[src/rtl/bcd_pkg.sv]
// Shared types and constants for the sequential binary-to-BCD converter.
package bcd_pkg;

   typedef enum logic [1:0] {
      IDLE  = 2'd0,
      SHIFT = 2'd1,
      DONE  = 2'd2
   } state_e;

   localparam logic [3:0] BCD_BLANK   = 4'hF;
   localparam logic [3:0] BCD_NINE    = 4'h9;
   localparam logic [3:0] ADD3_THRESH = 4'd5;

endpackage

[src/rtl/bcd_add3.sv]
// Single-digit add-3 correction used before each double-dabble shift.
module bcd_add3
   import bcd_pkg::*;
(
   input  logic [3:0] d_in,
   output logic [3:0] d_out
);

   // Digits 5..9 would become 10..18 after doubling; pre-adding 3 makes the shift carry correctly.
   always_comb begin
      d_out = d_in;
      if (d_in >= ADD3_THRESH) begin
         d_out = d_in + 4'd3;
      end
   end

endmodule

[src/rtl/bin2bcd_seq.sv]
// Sequential binary-to-BCD converter, one input bit per clock, feeding 7-segment digit decoders.
//
// state | meaning
// IDLE  | waiting for start; bin is captured on the accepting edge
// SHIFT | add-3 then shift one bit per cycle, BIN_W cycles
// DONE  | one-cycle done pulse; bcd/ovf were loaded on the edge that entered here
module bin2bcd_seq
   import bcd_pkg::*;
#(
   parameter int BIN_W    = 8,
   parameter int DIGITS   = 3,
   parameter int BLANK_LZ = 1
) (
   input  logic                  clk,
   input  logic                  rst_n,
   input  logic                  start,
   input  logic [BIN_W-1:0]      bin,
   output logic                  busy,
   output logic                  done,
   output logic [4*DIGITS-1:0]   bcd,
   output logic                  ovf
);

   localparam int ACC_W = 4 * DIGITS;
   localparam int CNT_W = $clog2(BIN_W + 1);

   state_e             state_q, state_d;
   logic [BIN_W-1:0]   shreg_q, shreg_d;
   logic [ACC_W-1:0]   acc_q, acc_d;
   logic [CNT_W-1:0]   cnt_q, cnt_d;
   logic               ovf_st_q, ovf_st_d;
   logic [ACC_W-1:0]   bcd_q, bcd_d;
   logic               ovf_q, ovf_d;

   logic [ACC_W-1:0]   acc_adj;
   logic [ACC_W-1:0]   acc_shift;
   logic [BIN_W-1:0]   shreg_shift;
   logic               ovf_next;
   logic [ACC_W-1:0]   fmt;

   genvar g;
   generate
      for (g = 0; g < DIGITS; g++) begin : g_add3
         bcd_add3 u_add3 (
            .d_in  (acc_q[4*g +: 4]),
            .d_out (acc_adj[4*g +: 4])
         );
      end
   endgenerate

   // One double-dabble step: corrected accumulator and shift register move left together;
   // whatever leaves the top digit means the value no longer fits in DIGITS digits.
   always_comb begin
      acc_shift   = {acc_adj[ACC_W-2:0], shreg_q[BIN_W-1]};
      shreg_shift = shreg_q << 1;
      ovf_next    = ovf_st_q | acc_adj[ACC_W-1];
   end

   // Display formatting of the final step: saturate to all nines on overflow, otherwise blank leading zeros.
   always_comb begin
      logic lead;
      fmt  = acc_shift;
      lead = 1'b1;
      if (ovf_next) begin
         fmt = {DIGITS{BCD_NINE}};
      end else if (BLANK_LZ != 0) begin
         for (int k = DIGITS - 1; k >= 1; k--) begin
            if (lead && (fmt[4*k +: 4] == 4'h0)) begin
               fmt[4*k +: 4] = BCD_BLANK;
            end else begin
               lead = 1'b0;
            end
         end
      end
   end

   // Next-state and datapath control.
   always_comb begin
      state_d  = state_q;
      shreg_d  = shreg_q;
      acc_d    = acc_q;
      cnt_d    = cnt_q;
      ovf_st_d = ovf_st_q;
      bcd_d    = bcd_q;
      ovf_d    = ovf_q;
      case (state_q)
         IDLE: begin
            if (start) begin
               state_d  = SHIFT;
               shreg_d  = bin;
               acc_d    = '0;
               ovf_st_d = 1'b0;
               cnt_d    = CNT_W'(BIN_W - 1);
            end
         end
         SHIFT: begin
            acc_d    = acc_shift;
            shreg_d  = shreg_shift;
            ovf_st_d = ovf_next;
            if (cnt_q == '0) begin
               state_d = DONE;
               bcd_d   = fmt;
               ovf_d   = ovf_next;
            end else begin
               cnt_d = cnt_q - CNT_W'(1);
            end
         end
         DONE: begin
            state_d = IDLE;
         end
         default: begin
            state_d = IDLE;
         end
      endcase
   end

   // State and datapath registers; reset aborts any conversion in flight.
   always_ff @(posedge clk or negedge rst_n) begin
      if (!rst_n) begin
         state_q  <= IDLE;
         shreg_q  <= '0;
         acc_q    <= '0;
         cnt_q    <= '0;
         ovf_st_q <= 1'b0;
         bcd_q    <= '0;
         ovf_q    <= 1'b0;
      end else begin
         state_q  <= state_d;
         shreg_q  <= shreg_d;
         acc_q    <= acc_d;
         cnt_q    <= cnt_d;
         ovf_st_q <= ovf_st_d;
         bcd_q    <= bcd_d;
         ovf_q    <= ovf_d;
      end
   end

   assign busy = (state_q == SHIFT);
   assign done = (state_q == DONE);
   assign bcd  = bcd_q;
   assign ovf  = ovf_q;

endmodule

[config.mk]
export PLATFORM = asap7
export DESIGN_NAME = bin2bcd_seq
export DESIGN_NICKNAME = d
export VERILOG_FILES = /design/src/rtl/bcd_pkg.sv /design/src/rtl/bcd_add3.sv /design/src/rtl/bin2bcd_seq.sv
export SDC_FILE = /design/constraint.sdc
export NUM_CORES = 1
export LEC_CHECK = 0
export BUFFER_PORTS_ARGS = -buffer_cell BUFx2_ASAP7_75t_R
export CORE_MARGIN = 3
export CORE_UTILIZATION = 50
export CORNER = BC
export CTS_CLUSTER_SIZE = 30
export DETAILED_ROUTE_END_ITERATION = 16
export PLACE_DENSITY = 0.79
export SYNTH_ARGS = -nofsm -noshare
export SYNTH_HDL_FRONTEND = slang
export SYNTH_SLANG_ARGS = --single-unit
[constraint.sdc]
# times in ps, capacitances in fF
create_clock -name clk -period 191 [get_ports clk]
set_clock_uncertainty 5 [all_clocks]
set_input_delay 38.2 -clock clk [delete_from_list [all_inputs] [get_ports clk]]
set_output_delay 38.2 -clock clk [all_outputs]
set_load 2 [all_outputs]
==> metrics.txt, run 1 <==
Mapped Area between 30 and 40 µm²; RePlAce Congestion 0.5469; Worst Path Required around 150 ps; Die W 14.07 µm; r2r setup slk between 4 and 5 ps; Static Leakage a little over 20 nW; CP Class register to output pin; via count between 2000 and 2500; Worst-Skew Late Latency roughly 39 ps; highest clock rate roughly 5300 MHz; DRT antenna net count 0; Final setup viols 0; die area around 200 µm²; I/O pin total 26; CTS tree done; Simple-Gate Fraction of Synth Area 0.1438; Netlist cell types 30; Util after Layout 0.6605; Hold WC Path Type input port to asynchronous set/reset pin; clock transition at the registers of the reported paths 26 ps; row cnt 28; Critical Path End busy; peak supply drop 8521 µV; largest net degree at the start of global routing ~40; Async SR Flop Fraction 1.000; Reg-to-Reg Start state_q[0]$_DFFE_PN0P_; top post-synthesis cells by area DFFASRHQNx1 (47%), INVx1 (4.8%), OA211x2 (4.7%), OA21x2 (4.4%), AOI21x1 (4.3%); Pre-antenna DRT Iters 3; diode count 0; CTS max path bufs 2; Final nets between 300 and 400; xor/xnor share of the synthesized area 0.02015; min Tclk post-route 187.7 ps; most frequent cell after synthesis DFFASRHQNx1; main combinational cell family by area after synthesis compound AO/OA/AOI/OAI gates; post-synth top area share 0.4657; CP Launch Point state_q[0]$_DFFE_PN0P_; clk sinks 40; GRT Total Usage 0.03907; M3 wire length a little over 300 µm; syn_area_per_cell 0.1453 µm²; Worst Path Max Fanout 4; CTS H-tree depth 2; Core Box Area 60.42 µm²; CP Capture Type output pin; Compound-Gate Fraction of Synth Area 0.2777; critical path arrival 144 ps; flops & latches, synth 40; Adder-Cell Fraction of Synth Area 0; Setup WS post-layout roughly 3.3 ps; Die Ht roughly 14 µm; worst slew pin tran between 100 and 150 ps; Fill cells between 300 and 400; register area share after synthesis 0.4657; WL M2 229 µm; vias per cell roughly 6.5; setup TNS 0 ps; Starting Density 0.5388; vias in the first global route approximately 2000; Pwr per Cell Area approximately 46000 mW/mm²; Slew HR 0.5681; Syn Inst Count 224; Post-synth top cells DFFASRHQNx1 (40), INVx1 (36), OA21x2 (14); Initial DRC Count between 90 and 100; fin. max-slew vios 0; Hold Vio Cnt, Final 0; Buffers on Ports 25; outcome finished clean; Post-synth top flop DFFASRHQNx1; area added between synthesis and finish 22.57%; fin crit share 0.9825; Pwr Total between 1.5 and 2 mW; Root Buffer BUFx2; MaxCap Viol Count 0; detailed placer's ending HPWL between 400 and 500 µm; Post-CTS Hold Buffers 0; Yosys warnings 1; RSZ-0062 raised after global routing yes; WL/cell between 1.5 and 2 µm; WL final 636 µm; worst r2r path cells 6; first-pass GRT wire length ~1000 µm; CP startpoint kind register; WL M4 around 90 µm; fraction of layout cells with a size suffix above 1 0.3366; DR DRC count 0; aggregate global routing overflow 0; Post-Place Worst Slack between 8 and 9 ps; cell type with the highest aggregate area in the netlist DFFASRHQNx1; number of CTS-inserted buffers 5; reg2reg end shreg_q[2]$_DFFE_PN0P_
## critical path, stage by stage (launching register included)
cell         delay, ps
DFFASRHQNx1         50
BUFx3               20
INVx5                7
NAND2x2              7
INVx2                7
BUFx3               14
## routing by layer
metal	track usage	part of all wire	vias to the layer above
M6	0	0	0
M5	0.008952	0.020	0
M4	0.02364	0.14	13
M7	0	0	-
M1	-	-	895
M3	0.07219	0.47	141
M2	0.08640	0.36	1304
## metrics by stage
step | hold WS, ps | std cells | area (µm²)
2_1_floorplan | 16.30 | 263 | 34.26
3_3_place_gp | 32.54 | 344 | 37.72
3_5_place_dp | 33.02 | 344 | 37.72
4_1_cts | 14.34 | 357 | 39.26
5_1_grt | 12.75 | 362 | 39.91
6_report | 8.893 | 362 | 39.91
## state kept, by name (all words and copies together) (netlist names)
register / count
cnt_q: 4
ovf: 1
shreg_q: 8
acc_q: 12
state_q: 2
ovf_st_q: 1
bcd: 12
## cell families after synthesis
family | count (synthesis)
compound gates | 78
xor+xnor | 4
buf+inv | 52
flops | 40
other cells | 1
simple gates | 49
## timing repair
item                                    in CTS  in global routing
pin swaps                                    1                  0
resized for setup                            4                  4
setup buffers                                6                  5
endpoints found under the setup margin       2                  5
## how the worst min path moves through the flow
stage / start / to / slack (ps) / cells past startpoint
finish: rst_n / bcd[10]$_DFFE_PN0P_ / 9 / 1
global route: start / ovf_st_q$_DFFE_PN0P_ / 13 / 3
CTS: start / ovf_st_q$_DFFE_PN0P_ / 14 / 3
detailed placement: cnt_q[3]$_DFFE_PN0P_ / cnt_q[3]$_DFFE_PN0P_ / 33 / 1
global placement: cnt_q[3]$_DFFE_PN0P_ / cnt_q[3]$_DFFE_PN0P_ / 33 / 1
floorplan: rst_n / acc_q[0]$_DFFE_PN0P_ / 16 / 0
## power breakdown
| part | switching, mW | total [mW] | leakage [nW] | internal (mW) |
|---|---|---|---|---|
| registers | 0.124 | 0.601 | 4.56 | 0.477 |
| logic | 0.501 | 1.01 | 15.1 | 0.508 |
| clock network | 0.102 | 0.232 | 0.826 | 0.129 |
## cells in the final DEF (no fill, tap or decap), types with 12 or more instances in the layout
cell type	Yosys	layout
AO21x1	12	12
AOI21x1	12	12
BUFx2	8	29
BUFx3	3	22
DFFASRHQNx1	40	40
INVx1	36	35
OA211x2	13	13
OA21x2	14	14
OR3x1	12	12
TIEHIx1	1	40
## area by class of cell
cell class	count	area, µm²	area share
Multi-Input combinational cell	131	14.49	0.3632
Inverter	38	1.750	0.04384
Tap cell	56	1.633	0.04092
Clock buffer	8	1.006	0.02521
Tie cell	40	1.750	0.04384
Timing Repair Buffer	49	4.112	0.1030
Sequential cell	40	15.16	0.3800
(Power assumes the default switching activity.)
==> inputs of run 2 (changes only) <==
==> constraint.sdc (replaced) <==
# times in ps, capacitances in fF
create_clock -name clk -period 191 [get_ports clk]
set_clock_uncertainty 5 [all_clocks]
set_input_delay 57.3 -clock clk [delete_from_list [all_inputs] [get_ports clk]]
set_output_delay 57.3 -clock clk [all_outputs]
set_load 2 [all_outputs]
==> metrics.txt, run 2 (synthesis gave the netlist of run 1 again) <==
CTS H-tree depth 2; RSZ-0062 raised after global routing yes; row cnt 28; Initial DRC Count approximately 110; highest clock rate between 4000 and 5000 MHz; Setup WS post-layout -10.66 ps; die area 197.9 µm²; detailed placer's ending HPWL 484.1 µm; min Tclk post-route approximately 200 ps; Static Leakage between 20 and 25 nW; vias per cell about 6.4; Worst-Skew Late Latency 40 ps; CTS max path bufs 2; critical path arrival about 140 ps; largest net degree at the start of global routing roughly 40; worst slew pin tran roughly 140 ps; Critical Path End done; outcome finished with violations; Hold WC Path Type input port to asynchronous set/reset pin; WL final about 650 µm; CTS tree done; first-pass GRT wire length roughly 1100 µm; Worst Path Max Fanout 2; worst r2r path cells 6; area added between synthesis and finish 21.99%; RePlAce Congestion approximately 0.54; fraction of layout cells with a size suffix above 1 0.3344; failing checks setup timing; Buffers on Ports 25; clk sinks 40; Starting Density 0.5388; vias in the first global route 2165; aggregate global routing overflow 0; fin. max-slew vios 0; WL/cell ~1.8 µm; Pwr Total between 1.5 and 2 mW; Pre-antenna DRT Iters 4; GRT Total Usage 0.04056; Root Buffer BUFx2; peak supply drop between 8000 and 9000 µV; Final nets 315; Hold Vio Cnt, Final 0; diode count 0; MaxCap Viol Count 0; via count ~2300; fin crit share 1.056; CP Class register to output pin; most frequent cells in the layout DFFASRHQNx1 (40), TIEHIx1 (40), INVx1 (35), BUFx2 (29), BUFx3 (20); DR DRC count 0; CP startpoint kind register; Slew HR 0.5520; CP Launch Point state_q[0]$_DFFE_PN0P_; I/O pin total 26; number of CTS-inserted buffers 5; Reg-to-Reg Start state_q[0]$_DFFE_PN0P_; hold_ws ~27 ps; clock transition at the registers of the reported paths around 28 ps; Die W 14.07 µm; Die Ht about 14 µm; Post-CTS Hold Buffers 0; r2r setup slk between 2 and 3 ps; Final setup viols 2; DRT antenna net count 0; Pwr per Cell Area between 40000 and 50000 mW/mm²; reg2reg end bcd[2]$_DFFE_PN0P_; Core Box Area 60.42 µm²; CP Capture Type output pin; Worst Path Required roughly 130 ps
==> run 2: changes by cell type in the layout (fill, tap and decap cells not counted), sizes merged <==
| cell | previous run | this run |
|---|---|---|
| INV | 38 | 39 |
| BUF | 57 | 55 |
==> run 2: worst min-delay path by stage <==
stage | start | end | depth (start not counted)
floorplan | cnt_q[3]$_DFFE_PN0P_ | cnt_q[3]$_DFFE_PN0P_ | 1
global placement | cnt_q[3]$_DFFE_PN0P_ | cnt_q[3]$_DFFE_PN0P_ | 1
detailed placement | cnt_q[3]$_DFFE_PN0P_ | cnt_q[3]$_DFFE_PN0P_ | 1
CTS | cnt_q[3]$_DFFE_PN0P_ | cnt_q[3]$_DFFE_PN0P_ | 1
global route | rst_n | bcd[9]$_DFFE_PN0P_ | 1
finish | rst_n | bcd[9]$_DFFE_PN0P_ | 1
==> run 2: power by group <==
| part | switching [mW] | internal, mW |
|---|---|---|
| clock | 0.105 | 0.0804 |
| combinational | 0.499 | 0.505 |
| sequential | 0.127 | 0.477 |
| total | 0.731 | 1.06 |
==> run 2: final cells by class <==
cell class | count | area [µm²]
well taps | 56 | 1.633
multi-input cells | 131 | 14.55
fillers | 323 | 20.70
clock buffers | 7 | 0.6707
repair buffers | 48 | 4.155
tie cells | 40 | 1.750
inverters | 38 | 1.720
flip-flops and latches | 40 | 15.16
clock inverters | 1 | 0.07290
==> run 2: repair_timing <==
item                       4_1_cts  5_1_grt
setup endpoints to repair        2        5
pin swaps                        1        1
resized for setup               10        1
setup buffers                    4        3
==> run 2: stage by stage <==
| stage | instance area, µm² | util | cells | setup slack [ps] | setup TNS [ps] |
|---|---|---|---|---|---|
| 6_report | 39.72 | 0.6573 | 361 | -10.66 | -18.00 |
| 5_1_grt | 39.72 | 0.6573 | 361 | -14.81 | -27.63 |
| 4_1_cts | 39.40 | 0.6520 | 358 | -10.25 | -17.82 |
| 3_5_place_dp | 37.89 | 0.6272 | 346 | 11.77 | 0 |
| 3_3_place_gp | 37.89 | 0.6272 | 346 | 13.30 | 0 |
| 2_1_floorplan | 34.26 | - | 263 | 14.12 | 0 |
==> run 2: critical path, cell delays in order (launching register included) <==
cell and delay, ps:
DFFASRHQNx1 55, BUFx6f 18, AND2x4 14, BUFx6f 12
==> run 2: per-layer routing <==
metal  GRT usage  vias up  wire (µm)
M7             0        -          0
M6             0        0          0
M5      0.007325        0         10
M4       0.02183       16         81
M3       0.08040      128        324
M2       0.08741     1289        231
M1             -      892          -
==> inputs of run 3 (changes only) <==
CORE_UTILIZATION = 30   (was 50)
PLACE_DENSITY = 0.56   (was 0.79)
==> metrics.txt, run 3 (synthesis gave the netlist of run 1 again) <==
min Tclk post-route between 200 and 250 ps; row cnt 37; peak supply drop roughly 8100 µV; DR DRC count 0; max incr delay on CP 55 ps; MaxCap Viol Count 0; Cell Chain, Critical Path BUFx3 -> NAND2x2 -> INVx2 -> BUFx6f; aggregate global routing overflow 0; Die W roughly 16 µm; DRT antenna net count 0; RePlAce Congestion ~0.55; area added between synthesis and finish 25.17%; fin crit share 1.097; WL M2 about 290 µm; CP Class register to output pin; CTS tree done; CTS H-tree depth 2; die area approximately 270 µm²; Initial DRC Count 42; GRT Total Usage 0.03235; CP Capture Type output pin; clk sinks 40; hold_ws ~9.3 ps; setup TNS -29.06 ps; Worst-Skew Late Latency roughly 43 ps; WL M4 65 µm; I/O pin total 26; Final nets 320; Pwr per Cell Area approximately 44000 mW/mm²; worst slew pin tran between 40 and 50 ps; design area just over 40 µm²; worst path bufs/invs 3; WL/cell ~1.8 µm; vias in the first global route ~2200; M3 wire length between 300 and 400 µm; first-pass GRT wire length between 1000 and 1500 µm; Fill cells between 500 and 600; Root Buffer BUFx2; kind of cell adding the most delay to the critical path flip-flops; highest clock rate ~4800 MHz; Hold WC Path Type input port to asynchronous set/reset pin; failing checks setup timing; uppermost layer routed M5; Setup WS post-layout -18.44 ps; Hold Vio Cnt, Final 0; clock transition at the registers of the reported paths 34 ps; Starting Density 0.3143; largest net degree at the start of global routing 30; CP startpoint kind register; critical path arrival approximately 150 ps; Slew HR 0.8450; fin. max-slew vios 0; Core Box Area between 100 and 150 µm²; RSZ-0062 raised after global routing yes; WL final about 700 µm; Util after Layout 0.3934; Static Leakage between 20 and 25 nW; Pre-antenna DRT Iters 4; CP max stage cell DFFASRHQNx1; number of CTS-inserted buffers 5; outcome finished with violations; Die Ht 16.42 µm; detailed placer's ending HPWL 551.3 µm; most frequent cells in the layout DFFASRHQNx1 (40), TIEHIx1 (40), INVx1 (35), BUFx2 (28), BUFx3 (24); Final setup viols 2; Buffers on Ports 25; Worst Path Max Fanout 3; Worst Path Required between 100 and 150 ps; vias per cell 6.151; via count 2362; CTS max path bufs 2; Placed Instance Area 39.00 µm²; diode count 0; fraction of layout cells with a size suffix above 1 0.3516
[run 3: cell types whose count changed in the layout (fill, tap and decap cells not counted), sizes merged]
cell,previous run,this run
BUF,55,58
INV,39,41
[run 3: what timing repair did]
action                     in CTS  in global routing
setup endpoints to repair       2                  2
gates cloned                    0                  0
setup buffers                   3                  3
gates resized for setup         8                  5
pin swaps                       1                  0
hold buffers                    0                  0
[run 3: worst paths after layout]
kind	start	endpoint	slack, ps	cells past startpoint
setup / recovery	state_q[1]$_DFFE_PN0P_	busy	-18	4
hold / removal	rst_n	bcd[10]$_DFFE_PN0P_	9	1
setup reg to reg	cnt_q[3]$_DFFE_PN0P_	bcd[7]$_DFFE_PN0P_	7	5
hold reg to reg	cnt_q[3]$_DFFE_PN0P_	cnt_q[3]$_DFFE_PN0P_	33	1
max in group asynchronous	rst_n	acc_q[5]$_DFFE_PN0P_	126	2
min in group clk	bin[3]	shreg_q[3]$_DFFE_PN0P_	32	4
[run 3: where the power goes]
group	internal, mW	switching (mW)
logic	0.525	0.511
clock network	0.0470	0.119
registers	0.477	0.126
[run 3: worst register-to-register path: stages (launching register included)]
cell and delay [ps]:
DFFASRHQNx1 50, AND4x2 33, AND4x2 36, BUFx3 18, AND4x2 26, AOI22x1 10
[run 3: metrics by stage]
step                total power [mW]  cells  setup WS, ps
finish                         1.804    384        -18.44
global placement               1.617    370         19.41
detailed placement             1.618    370         17.39
CTS                            1.803    381        -20.12
global route                   1.880    384        -26.04
floorplan                      1.427    263         14.12
[run 3: per-layer routing]
layer,vias to the layer above,GRT usage
M7,-,0
M4,17,0.01568
M3,105,0.06238
M2,1338,0.07026
M1,902,-
M6,0,0
M5,0,0.009374
[run 3: area by class of cell]
type | instances | area, µm² | share of cell area
Clock inverter | 3 | 0.2624 | 0.006440
Tie cell | 40 | 1.750 | 0.04293
Tap cell | 74 | 2.158 | 0.05295
Clock buffer | 5 | 0.3645 | 0.008945
Inverter | 38 | 1.706 | 0.04186
Sequential cell | 40 | 15.16 | 0.3721
Multi-Input combinational cell | 131 | 14.70 | 0.3606
Timing Repair Buffer | 53 | 4.651 | 0.1141
